[config.mk]
export PLATFORM = ihp-sg13g2
export DESIGN_NAME = icache_direct
export DESIGN_NICKNAME = d
export VERILOG_FILES = /design/src/rtl/icache_direct.sv
export SDC_FILE = /design/constraint.sdc
export NUM_CORES = 1
export LEC_CHECK = 0
export BUFFER_PORTS_ARGS = -buffer_cell sg13g2_buf_4
export CAP_MARGIN = 10
export CORE_ASPECT_RATIO = 0.9
export CORE_UTILIZATION = 35
export CTS_CLUSTER_DIAMETER = 120
export DETAILED_ROUTE_END_ITERATION = 10
export GPL_TIMING_DRIVEN = 1
export HOLD_SLACK_MARGIN = 0.1
export SKIP_CTS_REPAIR_TIMING = 1
export SYNTH_ARGS = -nofsm -noshare
export SYNTH_HDL_FRONTEND = slang
export SYNTH_SLANG_ARGS = --single-unit
[constraint.sdc]
create_clock -name CLK -period 1.7 [get_ports CLK]
set_input_delay 0 -clock CLK [delete_from_list [all_inputs] [get_ports CLK]]
set_output_delay 0 -clock CLK [all_outputs]
set_load 0.02 [all_outputs]
[src/rtl/icache_direct.sv]
// icache_direct: direct-mapped read-only instruction cache, one word per line
// Ports:
//   CLK, nRST          clock, synchronous active-low reset
//   imemREN/imemaddr   fetch request and byte address from the pipeline
//   imemload/ihit      fetched word and same-cycle hit indication
//   flush              invalidate every line at the next edge
//   iREN/iaddr         word read request to the memory controller
//   iwait/iload        memory busy flag and returned read data
//   hit_count/miss_count  statistics counters, present only with ICACHE_STATS_EN
module icache_direct #(
  parameter int SETS  = 16,
  parameter int IDX_W = 4
) (
  input  logic        CLK,
  input  logic        nRST,
  input  logic        imemREN,
  input  logic [31:0] imemaddr,
  output logic [31:0] imemload,
  output logic        ihit,
  input  logic        flush,
  output logic        iREN,
  output logic [31:0] iaddr,
  input  logic        iwait,
  input  logic [31:0] iload
`ifdef ICACHE_STATS_EN
  ,
  output logic [31:0] hit_count,
  output logic [31:0] miss_count
`endif
);
  localparam int TAG_W = 30 - IDX_W;
  typedef enum logic {IDLE, FILL} state_t;
  state_t            state_q, state_d;
  logic [31:0]       fill_addr_q, fill_addr_d;
  logic [SETS-1:0]   valid_q, valid_d;
  logic [TAG_W-1:0]  tag_q [SETS];
  logic [31:0]       data_q [SETS];
  logic [IDX_W-1:0]  idx, fill_idx;
  logic [TAG_W-1:0]  tag, fill_tag;
  logic              hit, start, fill_done;
  logic              unused_ok;
  assign unused_ok = ^imemaddr[1:0];
  assign idx       = imemaddr[IDX_W+1:2];
  assign tag       = imemaddr[31:IDX_W+2];
  assign fill_idx  = fill_addr_q[IDX_W+1:2];
  assign fill_tag  = fill_addr_q[31:IDX_W+2];
  assign hit       = state_q == IDLE && imemREN && valid_q[idx] && tag_q[idx] == tag;
  assign start     = state_q == IDLE && imemREN && !hit && !flush;
  assign fill_done = state_q == FILL && !iwait;
  assign ihit      = hit;
  assign imemload  = hit ? data_q[idx] : '0;
  assign iREN      = state_q == FILL;
  assign iaddr     = fill_addr_q;
  always_comb begin
    state_d     = start ? FILL : fill_done ? IDLE : state_q;
    fill_addr_d = start ? {imemaddr[31:2], 2'b00} : fill_addr_q;
    // flush overrides a completing fill so the just-filled line stays invalid
    valid_d     = flush ? '0 : fill_done ? valid_q | (SETS'(1) << fill_idx) : valid_q;
  end
  always_ff @(posedge CLK) begin
    if (!nRST) begin
      state_q     <= IDLE;
      fill_addr_q <= '0;
      valid_q     <= '0;
    end else begin
      state_q     <= state_d;
      fill_addr_q <= fill_addr_d;
      valid_q     <= valid_d;
    end
  end
  // tag/data need no reset: they are only observed through a valid bit
  always_ff @(posedge CLK) begin
    if (nRST && fill_done) begin
      tag_q[fill_idx]  <= fill_tag;
      data_q[fill_idx] <= iload;
    end
  end
`ifdef ICACHE_STATS_EN
  always_ff @(posedge CLK) begin
    if (!nRST) begin
      hit_count  <= '0;
      miss_count <= '0;
    end else begin
      hit_count  <= hit_count + 32'(hit);
      miss_count <= miss_count + 32'(start);
    end
  end
`endif
endmodule
* After elaboration in Yosys (flattened, before gate mapping)
Memories as Yosys holds them, arrays and structs flattened.
Cells that the tools add are included.
** Word-level totals
- Output and inout port bits :: 66
- Input port bits :: 69
- Bits in registers :: 47
- Memories kept :: 2
- Memory bits (writable) :: 928
** Cells by class
- Eq/ne operators :: 1
- Shift-type cells :: 1
- Muxes and demuxes :: 7
- $lt $le $gt $ge :: 1
- Bitwise operators :: 3
- Reduce and logical (&&, ||, !) cells :: 12
** Memories
- data_q :: words 16, width 32, read ports 1, clocked after Yosys merged registers in 0, write ports 1, RTL line 37 : logic [31:0] data_q [SETS];
- tag_q :: words 16, width 26, read ports 1, clocked after Yosys merged registers in 0, write ports 1, RTL line 36 : logic [TAG_W-1:0] tag_q [SETS];
** Operators by type and width (count)
- 32-bit 2-to-1 mux :: 1
- 26-bit equality test :: 1
- 16-bit OR :: 1
- 1-bit by 4-bit << shifter with 16-bit output, first input constant :: 1
- 1-bit logical AND :: 7
- 4-bit by 5-bit < comparator with 1-bit output, second input constant :: 1
- 1-bit 2-to-1 mux :: 5
- 1-bit binary-select mux with 4-bit select :: 1
- 1-bit logical NOT :: 3
- 1-bit NOT :: 2
- 2-bit nonzero test :: 1
- 2-bit OR reduction :: 1

* Longest topological paths before layout
Gate-level depths: netlist (run 1).
- Depth in word-level cells :: 8
- Depth in mapped cells :: 13
- Mapped depth without buffers :: 8

* Worst setup path before layout (run 1)
OpenSTA, ideal clock, no wires.
- Path type :: input port to flip-flop
- From :: input imemaddr[4]
- To :: register fill_addr_q[3], in the netlist iaddr[3]
- Data required time :: 1575 ps
- Arrival :: 1438 ps
- Setup slack :: 136 ps
- Stages on the path :: 12
- Cell sequence :: buf_8 -> buf_8 -> mux4_1 -> mux2_1 -> and2_1 -> nor4_1 -> and4_1 -> nand4_1 -> buf_4 -> buf_8 -> or3_1 -> nand4_1
** Between the ends
- Longest elaborated chain between the ends :: 7
- Elaborated cells on any way between the ends :: 9
** RTL lines
- start, declared :: RTL line 17 : input logic [31:0] imemaddr,
- branches (longest 3 deep; another with memory 16 x 26 bit)
- 1-bit logical AND (*) :: RTL line 47 : assign hit = state_q == IDLE && imemREN && valid_q[idx] && tag_q[idx] == tag;
- 1-bit logical NOT (*) :: RTL line 48 : assign start = state_q == IDLE && imemREN && !hit && !flush;
- 1-bit logical AND (*) (2 in a row) :: RTL line 48
- end signal, assigned :: RTL line 67 : fill_addr_q <= fill_addr_d;
- end, declared :: RTL line 34 : logic [31:0] fill_addr_q, fill_addr_d;
Mark *: on every way between the ends. The select of a mux whose other input is x is not followed.
A chain may end at the register's enable or synchronous reset.

* Final worst setup path (run 1)
- From :: memory tag_q[15][24] in the netlist's numbering
- To :: output imemload[2]
** Between the ends
- Longest elaborated chain between the ends :: 4
** RTL lines
- start, declared :: RTL line 36
- memory 16 x 26 bit
- 26-bit equality test :: RTL line 47
- 1-bit logical AND :: RTL line 47
- 32-bit 2-to-1 mux :: RTL line 51 : assign imemload = hit ? data_q[idx] : '0;
- end, declared :: RTL line 18 : output logic [31:0] imemload,
No other way between the ends.

==> flow_summary_export.csv, run 1 <==
group,metric,value,unit
run_status,run_status,"complete, but fails checks",
run_status,violations,"max-fanout violations, negative setup slack",
timing,finalSetupViolCount,64,
global_routing,grt.total_usage,7.77,%
worst_setup_path,start_kind,"flop",
synth,ys.flop_type,"dfrbpq_1",
floorplanning,well_tap_count,0,
global_routing,grt_max_degree,17,
place,portBuffers,130,
worst_setup_path,critPathKind,"flop to output port",
floorplanning,die_w,549,µm
detailed_routing,drtPass1Iterations,5,
global_routing,grt_overflow,0,
timing,tightest_slew,0.551,ns
timing,max_slew_margin,78.0,%
place,post_dp_cell_area,98100,µm²
timing,slew_viol_final,0,
floorplanning,dieArea,273000,µm²
timing,hold_violations,0,
timing,rsz0062_at_grt,"yes",
timing,drv_fanout,1,
layout,final_cell_mix,"994 x mux2_1, 975 x tiehi, 970 x dfrbpq_1, 595 x buf_1, 269 x mux4_1",
detailed_routing,drt-metal2-wl,83500,µm
clock_tree,htree_levels,5,
clock_tree,cts.clk_slew.worst_paths,0.02,ns
power_and_ir_drop,max-vdd-ir-drop,9.69,mV
timing,fin_crit,2.37,ns
detailed_routing,wl,169000,µm
clock_tree,cts.path.max_buffers,4,
power_and_ir_drop,power.leakage,8.91,µW
worst_setup_path,required,1.70,ns
detailed_routing,ant_nets,0,
floorplanning,core_area,237000,µm²
floorplanning,die_height,498,µm
timing,fmax,422,MHz
detailed_routing,wl_metal4,1510,µm
global_routing,antenna_found_initial,0,
global_routing,first_global_vias,30687,
synth,netlist_instances,2970,
timing,finalCritPeriodShare,139,%
place,gp_congestion,0.471,
synth,post_synth_num_cell_types,33,
detailed_routing,vias,28128,
clock_tree,cts_tree,"done",
floorplanning,ios,135,
synth,netlist_area,83300,µm²
worst_setup_path,cp.arrival,2.37,ns
min_path,hold_path_class,"primary input to flop",
synth,ys_ff_latch,975,
detailed_routing,remaining_drc_errors,0,
power_and_ir_drop,power_density,542,nW/µm²
global_routing,grt_first_pass_wirelength,245000,µm
place,hpwl,124000,µm
layout,ff_latch_area,47800,µm²
job,maxCapViolCount,0,
timing,postLayoutSetupSlackWorst,-0.671,ns
clock_tree,cts_num_sinks,975,
layout,final_net_count,4918,
clock_tree,clk_latency,0.43,ns
layout,nFillCells,12814,
detailed_routing,wl_metal3,83600,µm
clock_tree,numCtsBuffers,172,
layout,stdcell_area,108000,µm²
detailed_routing,vias_per_cell,5.79,
timing,clock_skew,0.0290,ns
floorplanning,initial_utilization,35.2,%
layout,antenna_cells,0,
layout,multi_input_area,32100,µm²
synth,seq_area_frac_synth,57.3,%
layout,area_delta_synth_final,30.2,%
clock_tree,clock-root-buffer,"buf_16",
worst_setup_path,end_kind,"output port",
detailed_routing,wl_per_cell,34.7,µm
detailed_routing,drt_iter0_markers,1110,
floorplanning,num_rows,122,
power_and_ir_drop,power,58800,µW
layout,final_common_cell,"mux2_1",
layout,drive_gt1_share,12.9,%
synth,yosysWarnings,1,
synth,synth.avg_cell_area,28.1,µm²
worst_setup_path,worst-path-max-fanout,5,
[logic make-up after synthesis]
kind of cell | synth area share (%)
xor+xnor | 0.558
other cells | 0.0174
flops | 57.3
buf+inv | 4.27
mux | 33.9
compound gates | 0.263
simple gates | 3.61
[final cells by class]
cell class	instances	share of cell area (%)
flip-flops and latches	975	44.0
multi-input cells	1625	29.6
repair buffers	1092	12.4
clock buffers	178	7.42
tie cells	977	6.54
inverters	6	0.0301
clock inverters	2	0.0167
[worst max-delay path, cell delays in order (launching register included)]
cell and delay (ns):
dfrbpq_2 0.18, mux4_1 0.20, mux2_1 0.14, xnor2_1 0.20, nand3_1 0.27, o21ai_1 0.15
buf_2 0.11, nand4_1 0.18, buf_8 0.18, buf_8 0.10, buf_4 0.08, nor2b_1 0.06
buf_4 0.11
[layer usage]
| layer | share of wire (%) | global-route usage (%) |
|---|---|---|
| Metal2 | 50 | 17.0 |
| Metal3 | 50 | 14.2 |
| Metal4 | 0.89 | 0 |
| Metal5 | 0.0053 | 0 |
[metrics by stage]
stage / utilization [%] / setup WS [ns] / instances / hold WS (ns) / setup TNS [ns]
2_1_floorplan: - / 0.136 / 3945 / 0.103 / 0
3_3_place_gp: 41.4 / -0.696 / 4566 / 0.198 / -39.89
3_5_place_dp: 41.4 / -0.632 / 4566 / 0.200 / -38.44
4_1_cts: 44.8 / -0.945 / 4746 / -0.341 / -56.17
5_1_grt: 45.8 / -0.909 / 4855 / 0.103 / -39.50
6_report: 45.8 / -0.671 / 4855 / 0.127 / -29.96
[report_power, final]
| part | total, µW | internal (µW) | switching, µW |
|---|---|---|---|
| registers | 33000 | 32500 | 435 |
| logic | 3350 | 1940 | 1400 |
| clock network | 22500 | 15200 | 7310 |
| total | 58800 | 49700 | 9150 |
[synthesized netlist by cell type (all sizes together) (6+ instances only)]
cell type,instances,share of area [%]
nand4,100,1.3
dfrbpq,975,57
a21oi,17,0.19
nand2b,36,0.39
buf,362,4.2
inv,6,0.039
mux2,994,22
nor3,7,0.085
nor2b,39,0.42
nand2,37,0.32
or3,32,0.49
xnor2,32,0.56
mux4,269,12
nand3,9,0.098
nor2,34,0.30
[worst paths after layout]
check / startpoint / to / slack [ns] / cells after the start
max: tag_q[15][24] / imemload[2] / -0.67 / 12
min: imemaddr[3] / iaddr[3] / 0.13 / 4
min reg2reg: valid_q[15] / valid_q[15] / 0.28 / 2
max reg2reg: tag_q[15][24] / iaddr[27] / -0.31 / 12
[state kept, by name, indices dropped and copies added, names as in the netlist]
signal	flops
tag_q	416
valid_q	16
iaddr	30
data_q	512
iREN	1
No activity file was read; power rests on OpenSTA's default activity.
==> run 2, diff against run 1 <==
ABC_AREA = 1   (was unset)
CTS_BUF_LIST = sg13g2_buf_16   (was unset)
==> run 2 against run 1 <==
The flow still finishes with violations (max-fanout violations, negative setup slack). Synthesized cell count grew 92%. Die area grew 5.7%. Critical endpoint is now imemload[16]. Clock skew is 0.019 ns lower. Final cell count increased by 58%. Largest cell class unchanged.
==> flow_summary_export.csv, run 2 <==
group,metric,value,unit
run_status,run_status,"complete, but fails checks",
run_status,violations,"max-fanout violations, negative setup slack",
global_routing,antenna_found_initial,1,
synth,netlist_instances,5713,
timing,slew_viol_final,0,
synth,seq_area_frac_synth,54.0,%
worst_setup_path,required,1.70,ns
global_routing,grt_most_used_layer,"Metal2",
floorplanning,core_area,250000,µm²
min_path,worstHoldStart,"iload[28]",
clock_tree,cts_num_sinks,975,
detailed_routing,vias_per_cell,5.62,
floorplanning,die_height,512,µm
floorplanning,dieArea,289000,µm²
synth,synth.area.top_cells,"dfrbpq_1 54%, o21ai_1 9.6%, nand2_1 9.2%",
place,gp_congestion,0.481,
synth,yosysTopAreaCellShare,54.0,%
job,maxCapViolCount,0,
power_and_ir_drop,max-vdd-ir-drop,23.5,mV
power_and_ir_drop,p_int,49900,µW
global_routing,grt_first_pass_wirelength,311000,µm
floorplanning,initial_utilization,35.3,%
timing,fmax,437,MHz
timing,setup_tns,-19.96,ns
worst_setup_path,critPathKind,"flop to output port",
layout,antenna_cells,0,
worst_setup_path,r2r-start,"tag_q[15][17]",
worst_setup_path,r2r_end,"iaddr[14]",
timing,tightest_slew,0.319,ns
power_and_ir_drop,switching_power,10400,µW
global_routing,grt_max_degree,17,
power_and_ir_drop,combPwrFrac,7.0,%
timing,clock_skew,0.00994,ns
worst_setup_path,cp.arrival,2.29,ns
floorplanning,die_w,565,µm
power_and_ir_drop,sw_frac_of_total,17.2,%
global_routing,grt_overflow,0,
synth,post_synth_num_cell_types,32,
layout,largest-register,"data_q",
detailed_routing,wl,208000,µm
detailed_routing,drtPass1Iterations,5,
worst_setup_path,worst-path-max-fanout,7,
power_and_ir_drop,power.leakage,9.27,µW
detailed_routing,ant_nets,0,
detailed_routing,drt_iter0_markers,2319,
global_routing,grt.total_usage,9.03,%
worst_setup_path,r2r_setup_slack,-0.08,ns
worst_setup_path,reg2reg_depth,20,
min_path,holdPathEnd,"data_q[8][28]",
synth,netlist_area,88400,µm²
layout,final_common_cell,"nand2_1",
synth,synthMostInstantiatedCell,"nand2_1",
synth,synth_commonest_cells,"1115 x nand2_1, 975 x dfrbpq_1, 940 x o21ai_1",
timing,finalCritPeriodShare,135,%
global_routing,first_global_vias,42961,
synth,synth.avg_cell_area,15.5,µm²
place,hpwl,159000,µm
global_routing,gr-usage-metal2,21.3,%
timing,finalSetupViolCount,64,
timing,fin_crit,2.29,ns
timing,postLayoutSetupSlackWorst,-0.591,ns
timing,rsz0062_at_grt,"yes",
power_and_ir_drop,seqPwrFrac,55.3,%
global_routing,grtUsagemetal3,15.1,%
clock_tree,htree_levels,5,
timing,hold_violations,0,
synth,yosysTopAreaCell,"dfrbpq_1",
floorplanning,well_tap_count,0,
timing,max_slew_margin,87.3,%
layout,stdcell_area,113000,µm²
clock_tree,numCtsBuffers,172,
min_path,hold_path_class,"primary input to flop",
synth,yosysWarnings,1,
place,portBuffers,130,
power_and_ir_drop,power_density,534,nW/µm²
synth,ys.flop_type,"dfrbpq_1",
place,pre_cts_ws,-1.10,ns
min_path,whs_path_depth,4,
worst_setup_path,end_kind,"output port",
place,post_dp_cell_area,103000,µm²
detailed_routing,remaining_drc_errors,0,
synth,ys_ff_latch,975,
layout,drive_gt1_share,10.7,%
global_routing,metal4_usage,0.216,%
layout,final_net_count,7750,
timing,hold_ws,0.169,ns
clock_tree,cts.path.max_buffers,4,
detailed_routing,vias,43161,
floorplanning,ios,135,
floorplanning,num_rows,125,
detailed_routing,wl_per_cell,27.0,µm
layout,largest_reg_flops,512,
layout,final_cell_mix,"1101 x nand2_1, 975 x tiehi, 973 x dfrbpq_1, 940 x o21ai_1, 775 x buf_1",
power_and_ir_drop,power,60300,µW
worst_setup_path,start_kind,"flop",
clock_tree,clock-root-buffer,"buf_16",
power_and_ir_drop,clkPwrFrac,37.7,%
clock_tree,clk_latency,0.41,ns
layout,area_delta_synth_final,27.7,%
clock_tree,cts.clk_slew.worst_paths,0.02,ns
timing,drv_fanout,1,
clock_tree,cts_tree,"done",
==> run 2: changes by cell type in the layout (fill, tap and decap cells not counted), sizes merged, moves of 351 or more <==
cell / delta
mux2: -994
inv: +351
nand2: +1119
nand3: +599
a21oi: +408
o21ai: +937
==> run 2: power groups by stage <==
| stage | sequential [µW] | clock (µW) | combinational (µW) |
|---|---|---|---|
| 2_1_floorplan | 33500 | 0 | 2680 |
| 3_3_place_gp | 33600 | 0 | 3890 |
| 3_5_place_dp | 33600 | 0 | 3960 |
| 4_1_cts | 33400 | 22800 | 4000 |
| 5_1_grt | 33400 | 23700 | 4690 |
| 6_report | 33400 | 22700 | 4200 |
==> run 2: worst max path at each step <==
stage | startpoint | to | slack [ns] | cells past startpoint
floorplan | imemaddr[2] | iaddr[18] | 0.22 | 21
global placement | imemaddr[4] | imemload[14] | -0.50 | 21
detailed placement | imemaddr[4] | imemload[21] | -1.10 | 23
CTS | imemaddr[4] | imemload[21] | -1.11 | 23
global route | tag_q[14][10] | imemload[16] | -0.86 | 17
finish | tag_q[0][11] | imemload[16] | -0.59 | 16
==> run 2: final cells by class <==
type                            count  area, µm²
Fill cell                       14829     137000
Sequential cell                   975      47800
Multi-Input combinational cell   3860      33200
Timing Repair Buffer             1337      14800
Clock buffer                      178       8070
Tie cell                          977       7090
Inverter                          358       2020
Clock inverter                      1       10.9
==> run 2: logic make-up (layout without fill, tap and decap cells) <==
group,count (synthesis),in the layout,synth area share (%)
AOI/OAI and AO/OA,1366,1366,14.0
xor gates and xnor gates,5,5,0.0821
buffers and inverters,876,1874,8.87
DFF,975,975,54.0
other,2,977,0.0164
and+or+nand+nor,2489,2489,23.0
==> run 2: metrics by stage <==
step,instances,util (%)
after detailed placement,7421,41.1
after global placement,7412,41.1
after floorplan,6688,-
final,7686,45.1
after CTS,7600,44.4
after global routing,7686,45.1
==> run 2: routing by layer <==
layer,vias up,wire [µm]
Metal1,22497,-
Metal2,19760,107000
Metal3,887,93900
Metal4,17,6490
Metal5,-,84
==> run 2: critical path, cell delays in order (launching register included) <==
cell and delay, ns:
dfrbpq_1 0.18, inv_2 0.03, o21ai_1 0.16, nand2_1 0.09
nand3_1 0.06, nand3_1 0.13, nand3_1 0.11, nor2b_2 0.12
nand4_1 0.12, buf_2 0.12, nor3_2 0.08, nand2_2 0.15
buf_8 0.13, buf_16 0.08, buf_1 0.09, nor3_2 0.11
buf_4 0.13
==> run 3, diff against run 2 <==
CELL_PAD_IN_SITES_DETAIL_PLACEMENT = 1   (was unset)
CELL_PAD_IN_SITES_GLOBAL_PLACEMENT = 1   (was unset)
PLACE_DENSITY_LB_ADDON = 0.1   (was unset)
==> run 3 against run 2 <==
The run still ends with max-fanout violations, negative setup slack unresolved. Core utilization rose by 0.26 points. Non-clock buffer count rose by 28. Largest cell class unchanged. Worst setup slack got worse by 0.51 ns. Combinational power rose by 2%. Clock-buffer cell count fell by 1. Die area did not move. Clock skew barely moved. Design area rose by 0.58%. Wire length rose by 11%. Critical path depth rose by 18. Register-to-register slack got worse by 1.0 ns. First-iteration DRC count fell by 37%.
==> flow_summary_export.csv, run 3 (synthesis results as in run 2) <==
group,metric,value,unit
detailed_routing,drt_iter0_markers,1469,
global_routing,grt_first_pass_wirelength,340000,µm
worst_setup_path,cp.arrival,3.09,ns
worst_setup_path,end_kind,"flop",
clock_tree,htree_levels,5,
worst_setup_path,r2r_end,"tag_q[11][11]",
layout,final_cell_mix,"1111 x nand2_1, 975 x tiehi, 973 x dfrbpq_1, 940 x o21ai_1, 770 x buf_1",
detailed_routing,remaining_drc_errors,0,
timing,finalCritPeriodShare,165,%
detailed_routing,wl_metal3,112000,µm
clock_tree,cts.clk_slew.worst_paths,0.03,ns
power_and_ir_drop,power_density,532,nW/µm²
run_status,violations,"max-fanout violations, negative setup slack",
detailed_routing,drt-metal2-wl,117000,µm
place,post_dp_cell_area,103000,µm²
timing,hold_violations,0,
clock_tree,cts_num_sinks,975,
layout,stdcell_area,114000,µm²
floorplanning,well_tap_count,0,
floorplanning,core_area,250000,µm²
global_routing,grt.total_usage,10.1,%
timing,slew_viol_final,0,
timing,postLayoutSetupSlackWorst,-1.11,ns
run_status,run_status,"complete, but fails checks",
place,hpwl,178000,µm
detailed_routing,wl_metal4,2140,µm
global_routing,antenna_found_initial,1,
timing,fmax,356,MHz
timing,clock_skew,0.0101,ns
global_routing,first_global_vias,45419,
floorplanning,ios,135,
worst_setup_path,critPathKind,"flop to flop",
worst_setup_path,r2r_setup_slack,-1.11,ns
clock_tree,clk_latency,0.43,ns
floorplanning,initial_utilization,35.3,%
job,maxCapViolCount,0,
power_and_ir_drop,max-vdd-ir-drop,18.1,mV
layout,area_delta_synth_final,28.5,%
timing,max_slew_margin,85.9,%
floorplanning,die_height,512,µm
timing,tightest_slew,0.354,ns
floorplanning,num_rows,125,
layout,final_net_count,7777,
timing,rsz0062_at_grt,"yes",
power_and_ir_drop,power.leakage,8.52,µW
worst_setup_path,slowest_stage,"dfrbpq_2",
global_routing,grt_max_degree,17,
worst_setup_path,max_stage_delay,0.19,ns
clock_tree,cts_tree,"done",
worst_setup_path,reg2reg_depth,34,
timing,drv_fanout,1,
min_path,holdPathEnd,"data_q[15][0]",
worst_setup_path,required,1.98,ns
detailed_routing,vias_per_cell,5.50,
detailed_routing,wl,231000,µm
place,portBuffers,130,
floorplanning,die_w,565,µm
clock_tree,cts.path.max_buffers,4,
layout,largest-register,"data_q",
timing,setup_tns,-27.69,ns
layout,antenna_cells,0,
layout,drive_gt1_share,10.8,%
layout,largest_reg_flops,512,
detailed_routing,ant_nets,0,
floorplanning,dieArea,289000,µm²
detailed_routing,wl_per_cell,30.0,µm
worst_setup_path,crit_top_cell,"buf_1",
worst_setup_path,start_kind,"flop",
global_routing,grt_overflow,0,
timing,finalSetupViolCount,65,
worst_setup_path,worst-path-max-fanout,2,
min_path,worstHoldStart,"iload[0]",
worst_setup_path,r2r-start,"tag_q[11][11]",
timing,fin_crit,2.81,ns
place,gp_congestion,0.465,
min_path,hold_path_class,"primary input to flop",
detailed_routing,vias,42432,
min_path,whs_path_depth,4,
detailed_routing,drtPass1Iterations,4,
clock_tree,numCtsBuffers,171,
clock_tree,clock-root-buffer,"buf_16",
layout,final_common_cell,"nand2_1",
run 3: cell count changes in the layout (fill, tap and decap cells not counted), sizes merged:
cell / delta
buf: +13
dlygate4sd3: +14
run 3: how the worst max path moves through the flow:
stage | from | endpoint | slack, ns | depth (start not counted)
floorplan | imemaddr[2] | iaddr[18] | 0.22 | 21
global placement | imemaddr[4] | imemload[8] | -1.04 | 20
detailed placement | imemaddr[4] | imemload[8] | -1.02 | 20
CTS | tag_q[14][13] | imemload[8] | -1.31 | 17
global route | tag_q[11][11] | tag_q[11][11] | -1.36 | 34
finish | tag_q[11][11] | tag_q[11][11] | -1.11 | 34
run 3: stage by stage:
step	util (%)	hold WS, ns	instances	setup slack [ns]	power (µW)
after floorplan	-	0.0994	6688	0.215	36100
after global placement	41.2	0.175	7412	-1.04	37600
after detailed placement	41.2	0.179	7413	-1.02	37700
after CTS	44.4	-0.401	7591	-1.31	60500
after global routing	45.4	0.105	7713	-1.36	62200
final	45.4	0.185	7713	-1.11	60400
run 3: layout make-up:
class	instances	area (µm²)
clock inverters	1	5.44
inverters	358	2020
tie cells	977	7090
flip-flops and latches	975	47800
repair buffers	1365	15500
multi-input cells	3860	33100
fillers	17342	137000
clock buffers	177	8030
run 3: power by group:
| part | internal [µW] | total [µW] | switching, µW |
|---|---|---|---|
| Combinational | 1800 | 4270 | 2470 |
| Sequential | 32900 | 33400 | 457 |
| Clock | 15200 | 22800 | 7650 |
| Total | 49900 | 60400 | 10600 |
run 3: critical path: cells and delay by family, from the launching register on:
| kind | cells | cell delay (ns) |
|---|---|---|
| buffers and inverters | 32 | 2.35 |
| DFF | 1 | 0.19 |
| AOI/OAI and AO/OA | 1 | 0.06 |
| and+or+nand+nor | 1 | 0.06 |
run 3: per-layer routing:
layer | global-route usage [%] | part of all wire (%) | vias to the layer above
Metal3 | 18.1 | 49 | 302
Metal4 | 0.0311 | 0.93 | 2
Metal5 | 0 | 0.0035 | -
Metal2 | 22.4 | 51 | 19566
Metal1 | - | - | 22562
